`config.mk`:
```
export PLATFORM = ihp-sg13g2
export DESIGN_NAME = z80_mcycle_fsm
export DESIGN_NICKNAME = d
export VERILOG_FILES = /design/src/rtl/z80_pkg.sv /design/src/rtl/z80_strobe_decode.sv /design/src/rtl/z80_mcycle_fsm.sv
export SDC_FILE = /design/constraint.sdc
export NUM_CORES = 1
export LEC_CHECK = 0
export BUFFER_PORTS_ARGS = -buffer_cell sg13g2_buf_2
export CAP_MARGIN = 40
export CORE_UTILIZATION = 35
export CTS_CLUSTER_SIZE = 8
export DETAILED_ROUTE_END_ITERATION = 6
export GPL_ROUTABILITY_DRIVEN = 1
export HOLD_SLACK_MARGIN = 0.12
export SLEW_MARGIN = 25
export SYNTH_ARGS = -nofsm -noshare
export SYNTH_HDL_FRONTEND = slang
export SYNTH_SLANG_ARGS = --single-unit
```
`constraint.sdc`:
```
create_clock -name clk -period 3.5 [get_ports clk]
set_clock_uncertainty 0.05 [all_clocks]
set_input_delay 0.7 -clock clk [delete_from_list [all_inputs] [get_ports clk]]
set_output_delay 0.7 -clock clk [all_outputs]
set_load 0.01 [all_outputs]
```
`src/rtl/z80_pkg.sv`:
```
// Shared types for the Z80 machine-cycle sequencer.
// Z80_RFSH_EN selects whether M1 cycles perform DRAM refresh.
package z80_pkg;

    typedef enum logic [2:0] {
        CYC_M1   = 3'd0,
        CYC_MRD  = 3'd1,
        CYC_MWR  = 3'd2,
        CYC_IORD = 3'd3,
        CYC_IOWR = 3'd4
    } cyc_type_t;

    typedef enum logic [2:0] {
        TS_IDLE = 3'd0,
        TS_T1   = 3'd1,
        TS_T2   = 3'd2,
        TS_TW   = 3'd3,
        TS_T3   = 3'd4,
        TS_T4   = 3'd5
    } tstate_t;

    localparam int IO_WAITS_MAX = 3;

`ifdef Z80_RFSH_EN
    localparam bit RFSH_EN = 1'b1;
`else
    localparam bit RFSH_EN = 1'b0;
`endif

    function automatic logic is_io(input cyc_type_t t);
        return (t == CYC_IORD) || (t == CYC_IOWR);
    endfunction

endpackage

```
`src/rtl/z80_strobe_decode.sv`:
```
// Bus strobe and drive-enable decode from T-state and cycle type.
// Refresh strobes are active only when Z80_RFSH_EN is defined.
module z80_strobe_decode
    import z80_pkg::*;
(
    input  tstate_t   i_state,
    input  cyc_type_t i_type,
    output logic      o_m1_l,
    output logic      o_mreq_l,
    output logic      o_iorq_l,
    output logic      o_rd_l,
    output logic      o_wr_l,
    output logic      o_rfsh_l,
    output logic      o_data_oe,
    output logic      o_rfsh_sel
);

    logic w_early;
    logic w_late;
    logic w_body;

    assign w_early = (i_state == TS_T1) || (i_state == TS_T2)
                   || (i_state == TS_TW);
    assign w_late  = (i_state == TS_T2) || (i_state == TS_TW)
                   || (i_state == TS_T3);
    assign w_body  = w_early || (i_state == TS_T3);

    always_comb begin
        o_m1_l     = 1'b1;
        o_mreq_l   = 1'b1;
        o_iorq_l   = 1'b1;
        o_rd_l     = 1'b1;
        o_wr_l     = 1'b1;
        o_rfsh_l   = 1'b1;
        o_data_oe  = 1'b0;
        o_rfsh_sel = 1'b0;
        unique case (1'b1)
            (i_type == CYC_M1): begin
                if (w_early) begin
                    o_m1_l   = 1'b0;
                    o_mreq_l = 1'b0;
                    o_rd_l   = 1'b0;
                end
                // Refresh half of M1: T3 strobes MREQ, T4 keeps RFSH only
                if (RFSH_EN && i_state == TS_T3) begin
                    o_mreq_l   = 1'b0;
                    o_rfsh_l   = 1'b0;
                    o_rfsh_sel = 1'b1;
                end
                if (RFSH_EN && i_state == TS_T4) begin
                    o_rfsh_l = 1'b0;
                end
            end
            (i_type == CYC_MRD): begin
                if (w_body) begin
                    o_mreq_l = 1'b0;
                    o_rd_l   = 1'b0;
                end
            end
            (i_type == CYC_MWR): begin
                if (w_body) begin
                    o_mreq_l  = 1'b0;
                    o_data_oe = 1'b1;
                end
                if (w_late) begin
                    o_wr_l = 1'b0;
                end
            end
            (i_type == CYC_IORD): begin
                if (w_late) begin
                    o_iorq_l = 1'b0;
                    o_rd_l   = 1'b0;
                end
            end
            (i_type == CYC_IOWR): begin
                if (w_late) begin
                    o_iorq_l  = 1'b0;
                    o_wr_l    = 1'b0;
                    o_data_oe = 1'b1;
                end
            end
            default: begin
            end
        endcase
    end

endmodule

```
`src/rtl/z80_mcycle_fsm.sv`:
```
// Z80 machine-cycle sequencer: M1, MRD, MWR, IORD, IOWR with waits.
// Z80_RFSH_EN enables M1 refresh (RFSH_L, refresh address, R increment).
module z80_mcycle_fsm
    import z80_pkg::*;
#(
    parameter int ADDR_W   = 16,
    parameter int DATA_W   = 8,
    parameter int RFSH_W   = 7,
    parameter int IO_WAITS = 1
) (
    input  logic              clk,
    input  logic              rst,
    input  logic              cyc_start,
    input  cyc_type_t         cyc_type,
    input  logic [ADDR_W-1:0] cyc_addr,
    input  logic [DATA_W-1:0] cyc_wdata,
    input  logic [7:0]        i_reg,
    output logic              busy,
    output logic              cyc_done,
    output logic [DATA_W-1:0] cyc_rdata,
    output logic [7:0]        r_reg,
    input  logic [DATA_W-1:0] data_in,
    input  logic              WAIT_L,
    output logic [DATA_W-1:0] data_out,
    output logic              data_oe,
    output logic [ADDR_W-1:0] addr_out,
    output logic              M1_L,
    output logic              MREQ_L,
    output logic              IORQ_L,
    output logic              RD_L,
    output logic              WR_L,
    output logic              RFSH_L
);

    localparam logic [7:0] RMASK = 8'((1 << RFSH_W) - 1);
    localparam logic [1:0] IOW   = 2'(IO_WAITS);

    tstate_t           r_state;
    cyc_type_t         r_type;
    logic [ADDR_W-1:0] r_addr;
    logic [DATA_W-1:0] r_wdata;
    logic [DATA_W-1:0] r_rdata;
    logic [1:0]        r_wait;
    logic [7:0]        r_r;

    logic              w_final;
    logic              w_open;
    logic              w_stall;
    logic              w_capture;
    logic              w_rfsh_sel;
    logic [7:0]        w_r_next;
    logic [15:0]       w_rf_full;

    assign w_final   = (r_state == TS_T4)
                     || (r_state == TS_T3 && r_type != CYC_M1);
    assign w_open    = (r_state == TS_IDLE) || w_final;
    assign w_stall   = (r_wait != 2'd0) || !WAIT_L;
    assign w_capture = (r_type == CYC_M1) || (r_type == CYC_MRD)
                     || (r_type == CYC_IORD);
    assign w_r_next  = (r_r & ~RMASK) | ((r_r + 8'd1) & RMASK);
    assign w_rf_full = {i_reg, r_r};

    always_ff @(posedge clk or posedge rst) begin
        if (rst) begin
            r_state <= TS_IDLE;
            r_type  <= CYC_M1;
            r_addr  <= '0;
            r_wdata <= '0;
            r_rdata <= '0;
            r_wait  <= 2'd0;
            r_r     <= 8'd0;
        end else if (w_open) begin
            if (RFSH_EN && r_state == TS_T4) begin
                r_r <= w_r_next;
            end
            if (cyc_start) begin
                r_state <= TS_T1;
                r_type  <= cyc_type;
                r_addr  <= cyc_addr;
                r_wdata <= cyc_wdata;
                r_wait  <= is_io(cyc_type) ? IOW : 2'd0;
            end else begin
                r_state <= TS_IDLE;
            end
        end else begin
            case (r_state)
                TS_T1: r_state <= TS_T2;
                TS_T2, TS_TW: begin
                    // Auto I/O waits drain first; WAIT_L can extend further
                    if (w_stall) begin
                        r_state <= TS_TW;
                        if (r_wait != 2'd0) begin
                            r_wait <= r_wait - 2'd1;
                        end
                    end else begin
                        r_state <= TS_T3;
                        if (w_capture) begin
                            r_rdata <= data_in;
                        end
                    end
                end
                TS_T3:   r_state <= TS_T4;
                default: r_state <= TS_IDLE;
            endcase
        end
    end

    z80_strobe_decode u_dec (
        .i_state    (r_state),
        .i_type     (r_type),
        .o_m1_l     (M1_L),
        .o_mreq_l   (MREQ_L),
        .o_iorq_l   (IORQ_L),
        .o_rd_l     (RD_L),
        .o_wr_l     (WR_L),
        .o_rfsh_l   (RFSH_L),
        .o_data_oe  (data_oe),
        .o_rfsh_sel (w_rfsh_sel)
    );

    assign addr_out  = w_rfsh_sel ? ADDR_W'(w_rf_full) : r_addr;
    assign data_out  = r_wdata;
    assign cyc_rdata = r_rdata;
    assign r_reg     = r_r;
    assign busy      = (r_state != TS_IDLE);
    assign cyc_done  = w_final;

endmodule
```
After elaboration in Yosys (flattened, before gate mapping):

Cells that the tools add are included.

* mux-type cells: 21
* $add $sub $neg: 1
* reduce and logical (&&, ||, !) cells: 28
* equality and inequality tests: 12
* bitwise gates (word level): 2

Operators with widths (count)
* $eq A3 B2 Y1 const B: 5
* $eq A3 B3 Y1 const B: 4
* $logic_or A1 B1 Y1: 11
* $mux W1: 10
* $mux W2: 5
* $pmux W3 S3: 1
* $reduce_and A4 Y1: 2
* $reduce_bool A2 Y1: 4
* $reduce_or A2 Y1: 4
* $eq A3 B1 Y1 const B: 2
* $logic_not A3 Y1: 2
* $mux W3: 2
* $reduce_bool A3 Y1: 2
* $pmux W1 S2: 2
* $pmux W1 S3: 1
* $ne A2 B2 Y1 const B: 1
* $not A1 Y1: 2
* $reduce_and A2 Y1: 1
* $sub A2 B1 Y2 const B: 1
* $logic_and A1 B1 Y1: 1
* $logic_not A1 Y1: 1

* input bits: 47
* register bits after elaboration: 40

Logic depth before layout (Yosys ltp):

Gate-level depths: netlist (run 1).

* word-level depth: 6
* depth in mapped cells: 6
* gate-level depth less buffers: 4

By module:

Synthesis (run 1) repeated with hierarchy kept, for this count alone.

* cells, all modules: 181
* area total of the unflattened synthesis: 3619.5 um2

By module, submodules not included
* z80_mcycle_fsm: cells an instance 154, instances 1, sequential area each 1959.6 um2, area an instance 3374.7 um2
* z80_strobe_decode: cells an instance 27, instances 1, sequential area each 0.0 um2, area an instance 244.9 um2

Worst setup path after synthesis (run 1):

Ideal clock, no wire load.

* kind: flip-flop to output port
* start: reg r_state[1]
* end: out RD_L
* cell stages (with the launch flop): 6
* data arrival time: 713 ps
* buffers on the path: 1
* slack: 2037 ps
* path through: dfrbpq_1 buf_8 nor2b_1 a21o_1 a22oi_1 or2_1

* cells in the longest elaborated chain, start to end: 6
* elaborated cells between the ends (all ways): 13
* classes of those cells: eq/ne: 4; mux: 4; reduce/logical: 5

RTL lines
* start, declared: line z80_mcycle_fsm.sv:38 `tstate_t r_state;`
* start signal, assigned: line z80_mcycle_fsm.sv:65 `r_state <= TS_IDLE;`
* start signal, assigned: line z80_mcycle_fsm.sv:77 `r_state <= TS_T1;`
* start signal, assigned: line z80_mcycle_fsm.sv:83 `r_state <= TS_IDLE;`
* $eq A3 B1 Y1 / $eq A3 B2 Y1 (equally long branches): line z80_strobe_decode.sv:22, z80_strobe_decode.sv:24
* $logic_or A1 B1 Y1: line z80_strobe_decode.sv:22 `assign w_early = (i_state == TS_T1) || (i_state == TS_T2)`
* $logic_or A1 B1 Y1: line z80_strobe_decode.sv:23 `|| (i_state == TS_TW);`
* $logic_or A1 B1 Y1: line z80_strobe_decode.sv:26 `assign w_body = w_early || (i_state == TS_T3);`
* $mux W1: line z80_strobe_decode.sv:55 `if (w_body) begin`
* $pmux W1 S3 *: line z80_strobe_decode.sv:37 `unique case (1'b1)`
* end, declared: line z80_mcycle_fsm.sv:30 `output logic RD_L,`

Mark *: on every way between the ends. The rest lies on a longest branch, timed or not.

Worst setup path after layout (run 1):

* start: reg r_state[1]
* end: out WR_L

* cells in the longest elaborated chain, start to end: 5
* elaborated cells between the ends (all ways): 7
* classes of those cells: eq/ne: 3; mux: 2; reduce/logical: 2

RTL lines
* $eq A3 B2 Y1: line z80_strobe_decode.sv:24 `assign w_late = (i_state == TS_T2) || (i_state == TS_TW)`
* $logic_or A1 B1 Y1: line z80_strobe_decode.sv:24
* $logic_or A1 B1 Y1 *: line z80_strobe_decode.sv:25 `|| (i_state == TS_T3);`
* $mux W1 *: line z80_strobe_decode.sv:65, z80_strobe_decode.sv:76
* $mux W1 *
* end, declared: line z80_mcycle_fsm.sv:31 `output logic WR_L,`

Marked as above.

==> flow_summary_export.csv, run 1 <==
group,metric,value,unit
setup_path,ff2ff_setup_slack,1.80,ns
synth,synth-seq-cells,40,
setup_path,cpPeakStageDelay,0.22,ns
setup_path,critPathRequiredTime,2.75,ns
sta,fin_tns_setup,0,ns
synth,synthXorXnorAreaFrac,0,%
drt,wl_per_cell,27.7,µm
sta,hold_violations,0,
synth,yosys.area_share.simple,8.35,%
clocking,clockBufferDepth,2,
worst_hold_path,hold_class,"register to register",
layout,stdcell_count,239,
synth,synth_seq_area_share,58.2,%
sta,drv_fanout,0,
power,p_sw_share,24.7,%
floorplan,io-pin-count,96,
synth,synth_cells,150,
sta,whs,0.251,ns
placed_design,routabilityCongestion,0.504,
sta,max_freq,505,MHz
clocking,cts-resized-gates,0,
placed_design,port_buffers,78,
layout,final_common_cell,"buf_2",
placed_design,dpl.hpwl,5400,µm
global_route,grt_overflow,0,
placed_design,dp_cells,230,
sta,finalCritPeriodShare,56.6,%
floorplan,n_tap_cell,0,
synth,synth_top_area_share,58.2,%
clocking,cts_inserted_buffers,9,
synth,synth_area_leaders,"dfrbpq_1 (58%), mux2_1 (15%), mux2_2 (5.3%), buf_16 (2.7%), buf_1 (1.9%)",
run_status,status,"completed",
floorplan,die_h,133,µm
clocking,cts_tree,"done",
clocking,cts_hold_buffers,0,
setup_path,path_class,"register to output pin",
drt,drc_errors,0,
setup_path,r2r-end,"r_addr[3]",
synth,ys_types,26,
drt,ant_nets,0,
floorplan,die_width,133,µm
setup_path,crit_path_start_kind,"register",
synth,synth_compound_area_share,5.22,%
clocking,clockRootBuffer,"buf_4",
floorplan,core_area,9210,µm²
setup_path,endpoint_kind,"output pin",
job,maxCapViolCount,0,
clocking,cts-htree-levels,3,
setup_path,cp_slowest_cell,"dfrbpq_1",
layout,utilization,44.6,%
synth,synth_comb_area_leader,"multiplexers",
power,p_clk_share,10.5,%
drt,post_drt_via_cell_ratio,5.28,
clocking,clock_latency,0.22,ns
synth,ys.flop_type,"dfrbpq_1",
sta,rsz0062_at_grt,"no",
layout,nets,288,
sta,worstMarginPinSlew,0.487,ns
power,internal-power,1.35,mW
sta,slew_headroom,80.6,%
clocking,clk_pin_slew,0.04,ns
clocking,clock-sinks,40,
setup_path,path_cells,"buf_1 -> nor2b_1 -> a21o_1 -> o21ai_1 -> nand2b_1 -> buf_2",
sta,worst_slack,1.52,ns
power,p_per_area,437,nW/µm²
global_route,grt_pass1_wl,9890,µm
floorplan,dieArea,17700,µm²
power,peakVddDrop,6.35,mV
synth,synth_area,3370,µm²
drt,vias,1263,
synth,avgSynthCellArea,22.5,µm²
placed_design,pre_cts_ws,1.53,ns
setup_path,crit_arrival,1.23,ns
power,pwr-share-comb,33.4,%
layout,drive_gt1_share,41.4,%
setup_path,crit_fanout,6,
setup_path,r2r_start,"r_type[0]",
sta,slew_violations,0,
sta,finalCriticalPeriod,1.98,ns
clocking,cts_setup_buffers,0,
setup_path,reg2regPathDepth,6,
setup_path,cp-endpoint,"WR_L",
global_route,grt_pass1_vias,1442,
floorplan,start_util,36.6,%
drt,initialDrtViolationCount,124,
global_route,antenna_found_initial,0,
setup_path,critPathLaunch,"r_state[1]",
floorplan,num_rows,25,
layout,areaGrowthSynthToFinish,22.0,%
sta,setup_viol,0,
synth,yosys.area.top_type,"dfrbpq_1",
synth,synthMuxAreaShare,19.9,%
global_route,grt_max_degree,9,
power,netSwitchingPower,0.443,mW
drt,wirelength,6630,µm
drt,drt_pass1_iterations,4,
power,seq_power_share,56.1,%
power,p_leak,340,nW
synth,ys_warn_count,1,
layout,final_cell_mix,"buf_2 (78), dfrbpq_1 (40), mux2_1 (27)",
layout,diodes,0,
global_route,grt_usage,5.22,%
## cells in the mapped netlist (all sizes together), types with 3 or more instances
library cell,instances
dfrbpq,40
mux2,36
buf,14
inv,10
nor2,8
nand2,5
nor2b,5
o21ai,5
a21o,4
a21oi,4
a22oi,4
nand2b,3
nand3,3
nor3,3
## critical path, delay by kind of cell (launching register included)
| kind | cells | cell delay [ns] |
|---|---|---|
| buffers and inverters | 2 | 0.24 |
| DFF | 1 | 0.22 |
| AOI/OAI and AO/OA | 2 | 0.24 |
| and+or+nand+nor | 2 | 0.32 |
## registers in the layout (all words and copies together), names as in the netlist
name and flops:
cyc_rdata 8, data_out 8, r_addr 16, r_state 3, r_type 3, r_wait 2
## power groups by stage
stage	clock, mW	combinational [mW]	sequential (mW)
2_1_floorplan	0	0.378	1.04
3_3_place_gp	0	0.609	1.01
3_5_place_dp	0	0.609	1.02
4_1_cts	0.195	0.613	1.01
5_1_grt	0.213	0.661	1.03
6_report	0.189	0.600	1.01
## final cells by class
| type | instances | area, µm² |
|---|---|---|
| Clock buffer | 9 | 131 |
| Fill cell | 561 | 5100 |
| Inverter | 10 | 54.4 |
| Multi-Input combinational cell | 84 | 1130 |
| Sequential cell | 40 | 1960 |
| Tie cell | 9 | 65.3 |
| Timing Repair Buffer | 87 | 773 |
## kinds of logic after synthesis
kind of cell / after synthesis
compound gates: 17
buf+inv: 24
flops: 40
mux: 36
other cells: 2
simple gates: 31
## routing by layer
layer	part of all wire, %	routed length, µm	up-vias	global-route usage (%)
Metal2	56	3690	552	13.4
Metal4	0.17	11	0	0
Metal5	0	0	-	0
Metal1	-	-	707	-
Metal3	44	2920	4	8.07
## metrics by stage
step           total power [mW]  cell area (µm²)
6_report                   1.79             4110
3_5_place_dp               1.62             3980
2_1_floorplan              1.41             3420
5_1_grt                    1.90             4110
4_1_cts                    1.82             4110
3_3_place_gp               1.62             3980
## worst min path at each step
stage | startpoint | to | slack, ns | cells after the start
final | r_wait[1] | r_wait[1] | 0.25 | 2
after global routing | data_out[2] | data_out[2] | 0.28 | 1
after CTS | r_wait[1] | r_wait[1] | 0.25 | 2
after detailed placement | r_wait[1] | r_wait[1] | 0.24 | 2
after global placement | r_wait[1] | r_wait[1] | 0.23 | 2
after floorplan | r_wait[1] | r_wait[1] | 0.22 | 2
Power figures use the tool's default switching activity.
==> run 2, diff against run 1 <==
- clock period: 3.5 -> 1.9 ns (I/O delays scaled with it)
==> run 2 against run 1 <==
  * Critical endpoint is now RD_L
  * Die area did not move
  * Sequential cell count did not move
  * First-iteration DRC count fell by 12%
  * Worst hold slack got worse by 0.0018 ns
  * Total power rose by 85%
  * Clock power rose by 86%
  * Register-to-register slack got worse by 1.3 ns
==> flow_summary_export.csv, run 2 (synthesis results as in run 1) <==
group,metric,value,unit
sta,max_freq,650,MHz
worst_hold_path,holdPathStages,2,
setup_path,critPathRequiredTime,1.47,ns
sta,finalCriticalPeriod,1.54,ns
sta,hold_violations,0,
layout,regMostFlops,"r_addr",
worst_hold_path,hold_path_end,"r_wait[1]",
sta,drv_fanout,0,
sta,worstMarginPinSlew,0.303,ns
drt,wl_metal2,3620,µm
placed_design,routabilityCongestion,0.510,
floorplan,dieArea,17700,µm²
drt,ant_nets,0,
floorplan,io-pin-count,96,
drt,wirelength,6620,µm
floorplan,start_util,36.6,%
power,finalPower,3.32,mW
sta,rsz0062_at_grt,"no",
placed_design,dpl.hpwl,5380,µm
power,p_leak,344,nW
drt,wl_per_cell,27.1,µm
sta,fin_tns_setup,0,ns
global_route,grt_max_degree,9,
clocking,cts-resized-gates,0,
global_route,grt_pass1_vias,1472,
layout,diodes,0,
setup_path,crit_arrival,1.11,ns
setup_path,r2r-end,"r_addr[3]",
clocking,cts_tree,"done",
power,peakVddDrop,4.86,mV
drt,drc_errors,0,
floorplan,num_rows,25,
clocking,cts_setup_buffers,0,
layout,areaGrowthSynthToFinish,23.1,%
worst_hold_path,holdCritStartpoint,"r_wait[1]",
sta,setup_viol,0,
sta,slew_violations,0,
clocking,cts_hold_buffers,0,
global_route,antenna_found_initial,0,
global_route,grt_usage,5.31,%
worst_hold_path,hold_class,"register to register",
layout,drive_gt1_share,40.6,%
setup_path,path_class,"register to output pin",
clocking,clock_latency,0.22,ns
drt,drt_pass1_iterations,4,
layout,nets,293,
setup_path,r2r_start,"r_type[0]",
placed_design,port_buffers,78,
setup_path,crit_fanout,7,
setup_path,ff2ff_setup_slack,0.51,ns
clocking,clockBufferDepth,2,
power,p_per_area,800,nW/µm²
floorplan,n_tap_cell,0,
setup_path,endpoint_kind,"output pin",
drt,routed-wl-metal3,2980,µm
floorplan,die_h,133,µm
floorplan,core_area,9210,µm²
setup_path,reg2regPathDepth,5,
sta,whs,0.249,ns
setup_path,crit_path_start_kind,"register",
drt,post_drt_via_cell_ratio,5.39,
drt,dr_wl_metal4,23,µm
drt,vias,1314,
drt,initialDrtViolationCount,109,
global_route,grt_pass1_wl,10000,µm
clocking,clockRootBuffer,"buf_4",
job,maxCapViolCount,0,
clocking,clock-sinks,40,
run_status,status,"completed",
drt,dr.max_layer_used,"Metal4",
global_route,grt_overflow,0,
sta,finalCritPeriodShare,80.9,%
sta,slew_headroom,87.9,%
clocking,cts_inserted_buffers,9,
layout,final_common_cell,"buf_2",
floorplan,die_width,133,µm
clocking,clk_pin_slew,0.04,ns
layout,final_cell_mix,"buf_2 (78), dfrbpq_1 (40), mux2_1 (27)",
clocking,cts-htree-levels,3,
layout,largest_reg_flops,16,
## run 2: area by class of cell
type	count	area (µm²)
flip-flops and latches	40	1960
clock buffers	9	131
fillers	540	5060
tie cells	9	65.3
multi-input cells	84	1130
repair buffers	92	809
inverters	10	54.4
## run 2: metrics by stage
stage | cells | cell area [µm²] | utilization (%) | setup slack [ns]
floorplan | 157 | 3420 | - | 0.566
global placement | 235 | 4020 | 43.6 | 0.481
detailed placement | 235 | 4020 | 43.6 | 0.494
CTS | 244 | 4150 | 45.0 | 0.353
global route | 244 | 4150 | 45.0 | 0.254
finish | 244 | 4150 | 45.0 | 0.362
## run 2: worst max path at each step
stage / from / endpoint / slack [ns] / depth (start not counted)
floorplan: rst / cyc_rdata[0] / 0.57 / 1
global placement: WAIT_L / cyc_rdata[5] / 0.48 / 6
detailed placement: WAIT_L / cyc_rdata[3] / 0.49 / 6
CTS: r_state[1] / RD_L / 0.35 / 5
global route: r_state[1] / data_oe / 0.25 / 5
finish: r_state[1] / RD_L / 0.36 / 5
## run 2: power breakdown
group,internal (mW),switching [mW],total (mW)
combinational,0.629,0.483,1.11
sequential,1.69,0.160,1.85
clock,0.173,0.178,0.351
total,2.49,0.821,3.32
## run 2: critical path: stages, from the launching register on
cell	delay (ns)
dfrbpq_1	0.24
nor2b_1	0.23
a21o_1	0.15
a22oi_1	0.06
or2_1	0.12
buf_2	0.09
## run 2: routing by layer
layer   track usage (%)  up-vias
Metal1                -      717
Metal5                0        -
Metal3             8.47        6
Metal2             13.3      591
Metal4                0        0
==> run 3, diff against run 2 <==
- clock period: 1.9 -> 1.4 ns (I/O delays scaled with it)
==> run 3 against run 2 <==
  * Die area stayed put
  * First-iteration DRC count is 20% lower
  * Combinational power is 42% higher
  * Wire length is 1.4% higher
  * Sequential share of layout area is 0.59 points lower
  * Clock power is 36% higher
  * Largest power group unchanged
==> flow_summary_export.csv, run 3 (synthesis results as in run 1) <==
group,metric,value,unit
layout,utilization,45.6,%
layout,regMostFlops,"r_addr",
clocking,clock_latency,0.22,ns
clocking,clockRootBuffer,"buf_4",
global_route,antenna_found_initial,0,
layout,largest_reg_flops,16,
power,netSwitchingPower,1.13,mW
setup_path,path_cells,"inv_2 -> nor4_1 -> o21ai_1 -> buf_2",
setup_path,crit_buf_inv,2,
sta,max_freq,773,MHz
sta,finalCriticalPeriod,1.29,ns
sta,finalCritPeriodShare,92.4,%
layout,final_common_cell,"buf_2",
layout,fill_cells,559,
layout,final_cell_mix,"buf_2 (83), dfrbpq_1 (39), mux2_1 (27)",
worst_hold_path,hold_class,"primary input to register",
setup_path,crit_family,"flip-flops",
power,internal-power,3.43,mW
floorplan,start_util,36.6,%
layout,drive_gt1_share,44.4,%
floorplan,die_h,133,µm
sta,worst_slack,0.107,ns
sta,fin_tns_setup,0,ns
drt,post_drt_via_cell_ratio,5.30,
clocking,clock-sinks,40,
power,seq_power_share,54.9,%
power,p_leak,336,nW
drt,vias,1315,
global_route,grt_pass1_wl,10100,µm
power,peakVddDrop,7.26,mV
clocking,cts-htree-levels,3,
global_route,grt_max_degree,9,
sta,setup_viol,0,
global_route,grt_pass1_vias,1477,
drt,wirelength,6710,µm
power,p_sw_share,24.8,%
setup_path,critPathRequiredTime,1.07,ns
sta,slew_headroom,89.3,%
setup_path,cp_slowest_cell,"dfrbpq_1",
job,maxCapViolCount,0,
global_route,grt_usage,5.35,%
drt,wl_per_cell,27.1,µm
clocking,clockBufferDepth,2,
floorplan,die_width,133,µm
layout,areaGrowthSynthToFinish,24.8,%
sta,rsz0062_at_grt,"no",
sta,drv_fanout,0,
placed_design,routabilityCongestion,0.507,
global_route,grt_overflow,0,
sta,slew_violations,0,
setup_path,cpPeakStageDelay,0.28,ns
sta,worstMarginPinSlew,0.269,ns
floorplan,dieArea,17700,µm²
placed_design,pre_cts_ws,0.117,ns
clocking,cts_inserted_buffers,9,
layout,diodes,0,
sta,hold_violations,0,
power,p_per_area,1090,nW/µm²
floorplan,io-pin-count,96,
drt,drc_errors,0,
floorplan,n_tap_cell,0,
drt,initialDrtViolationCount,87,
clocking,clk_pin_slew,0.04,ns
layout,nets,297,
setup_path,endpoint_kind,"output pin",
clocking,cts_tree,"done",
power,pwr-share-comb,34.7,%
floorplan,core_area,9210,µm²
placed_design,dpl.hpwl,5480,µm
drt,drt_pass1_iterations,4,
run_status,status,"completed",
setup_path,crit_fanout,6,
setup_path,path_class,"register to output pin",
setup_path,crit_arrival,0.96,ns
floorplan,num_rows,25,
power,p_clk_share,10.5,%
drt,ant_nets,0,
setup_path,crit_path_start_kind,"register",
placed_design,port_buffers,78,
## run 3: path summary, 6_finish.rpt
kind                             startpoint            to  slack (ns)  depth (start not counted)
worst max-delay path             r_state[2]        MREQ_L        0.11                          4
worst min-delay path            cyc_type[2]     r_type[2]        0.19                          3
worst max register to register   r_state[0]   data_out[6]        0.12                          5
worst min register to register    r_wait[1]     r_wait[1]        0.26                          2
max in group asynchronous               rst     r_addr[2]        0.67                          4
min in group asynchronous               rst  cyc_rdata[1]        0.37                          3
## run 3: per-stage QoR
| stage | instances | cell area (µm²) | hold WS [ns] | power, mW |
|---|---|---|---|---|
| detailed placement | 238 | 4040 | 0.246 | 4.09 |
| global placement | 238 | 4040 | 0.231 | 4.07 |
| floorplan | 157 | 3420 | 0.217 | 3.53 |
| finish | 248 | 4200 | 0.189 | 4.56 |
| CTS | 248 | 4180 | 0.178 | 4.59 |
| global route | 248 | 4200 | 0.175 | 4.82 |
## run 3: final cells by class
| cell class | count | area (µm²) | share of cell area, % |
|---|---|---|---|
| clock buffer | 9 | 131 | 3.11 |
| tie | 9 | 65.3 | 1.55 |
| inverter | 10 | 56.2 | 1.34 |
| multi-input combinational | 84 | 1140 | 27.2 |
| sequential | 40 | 1960 | 46.7 |
| timing repair buffer | 96 | 847 | 20.2 |
## run 3: per-layer routing
layer / part of all wire (%) / vias to the layer above / wire, µm / GRT usage, %
Metal5: 0 / - / 0 / 0
Metal4: 0.75 / 0 / 50 / 0
Metal3: 44 / 7 / 2950 / 8.37
Metal1: - / 725 / - / -
Metal2: 55 / 583 / 3710 / 13.7
## run 3: power groups by stage
stage	Combinational [mW]	Sequential [mW]	Clock (mW)
finish	1.58	2.50	0.477
global route	1.74	2.55	0.542
CTS	1.59	2.50	0.500
detailed placement	1.57	2.52	0
global placement	1.57	2.51	0
floorplan	0.945	2.59	0
## run 3: timing repair
action | in CTS | in global routing
resized for setup | 1 | 7
pin swaps | 0 | 0
hold buffers | 0 | 0
setup buffers | 1 | 0
hold endpoints to repair | 0 | 0
endpoints found under the setup margin | 3 | 6
## run 3: tightest hold or removal path: stages
cell	delay, ns
buf_2	0.07
inv_1	0.03
o21ai_1	0.05
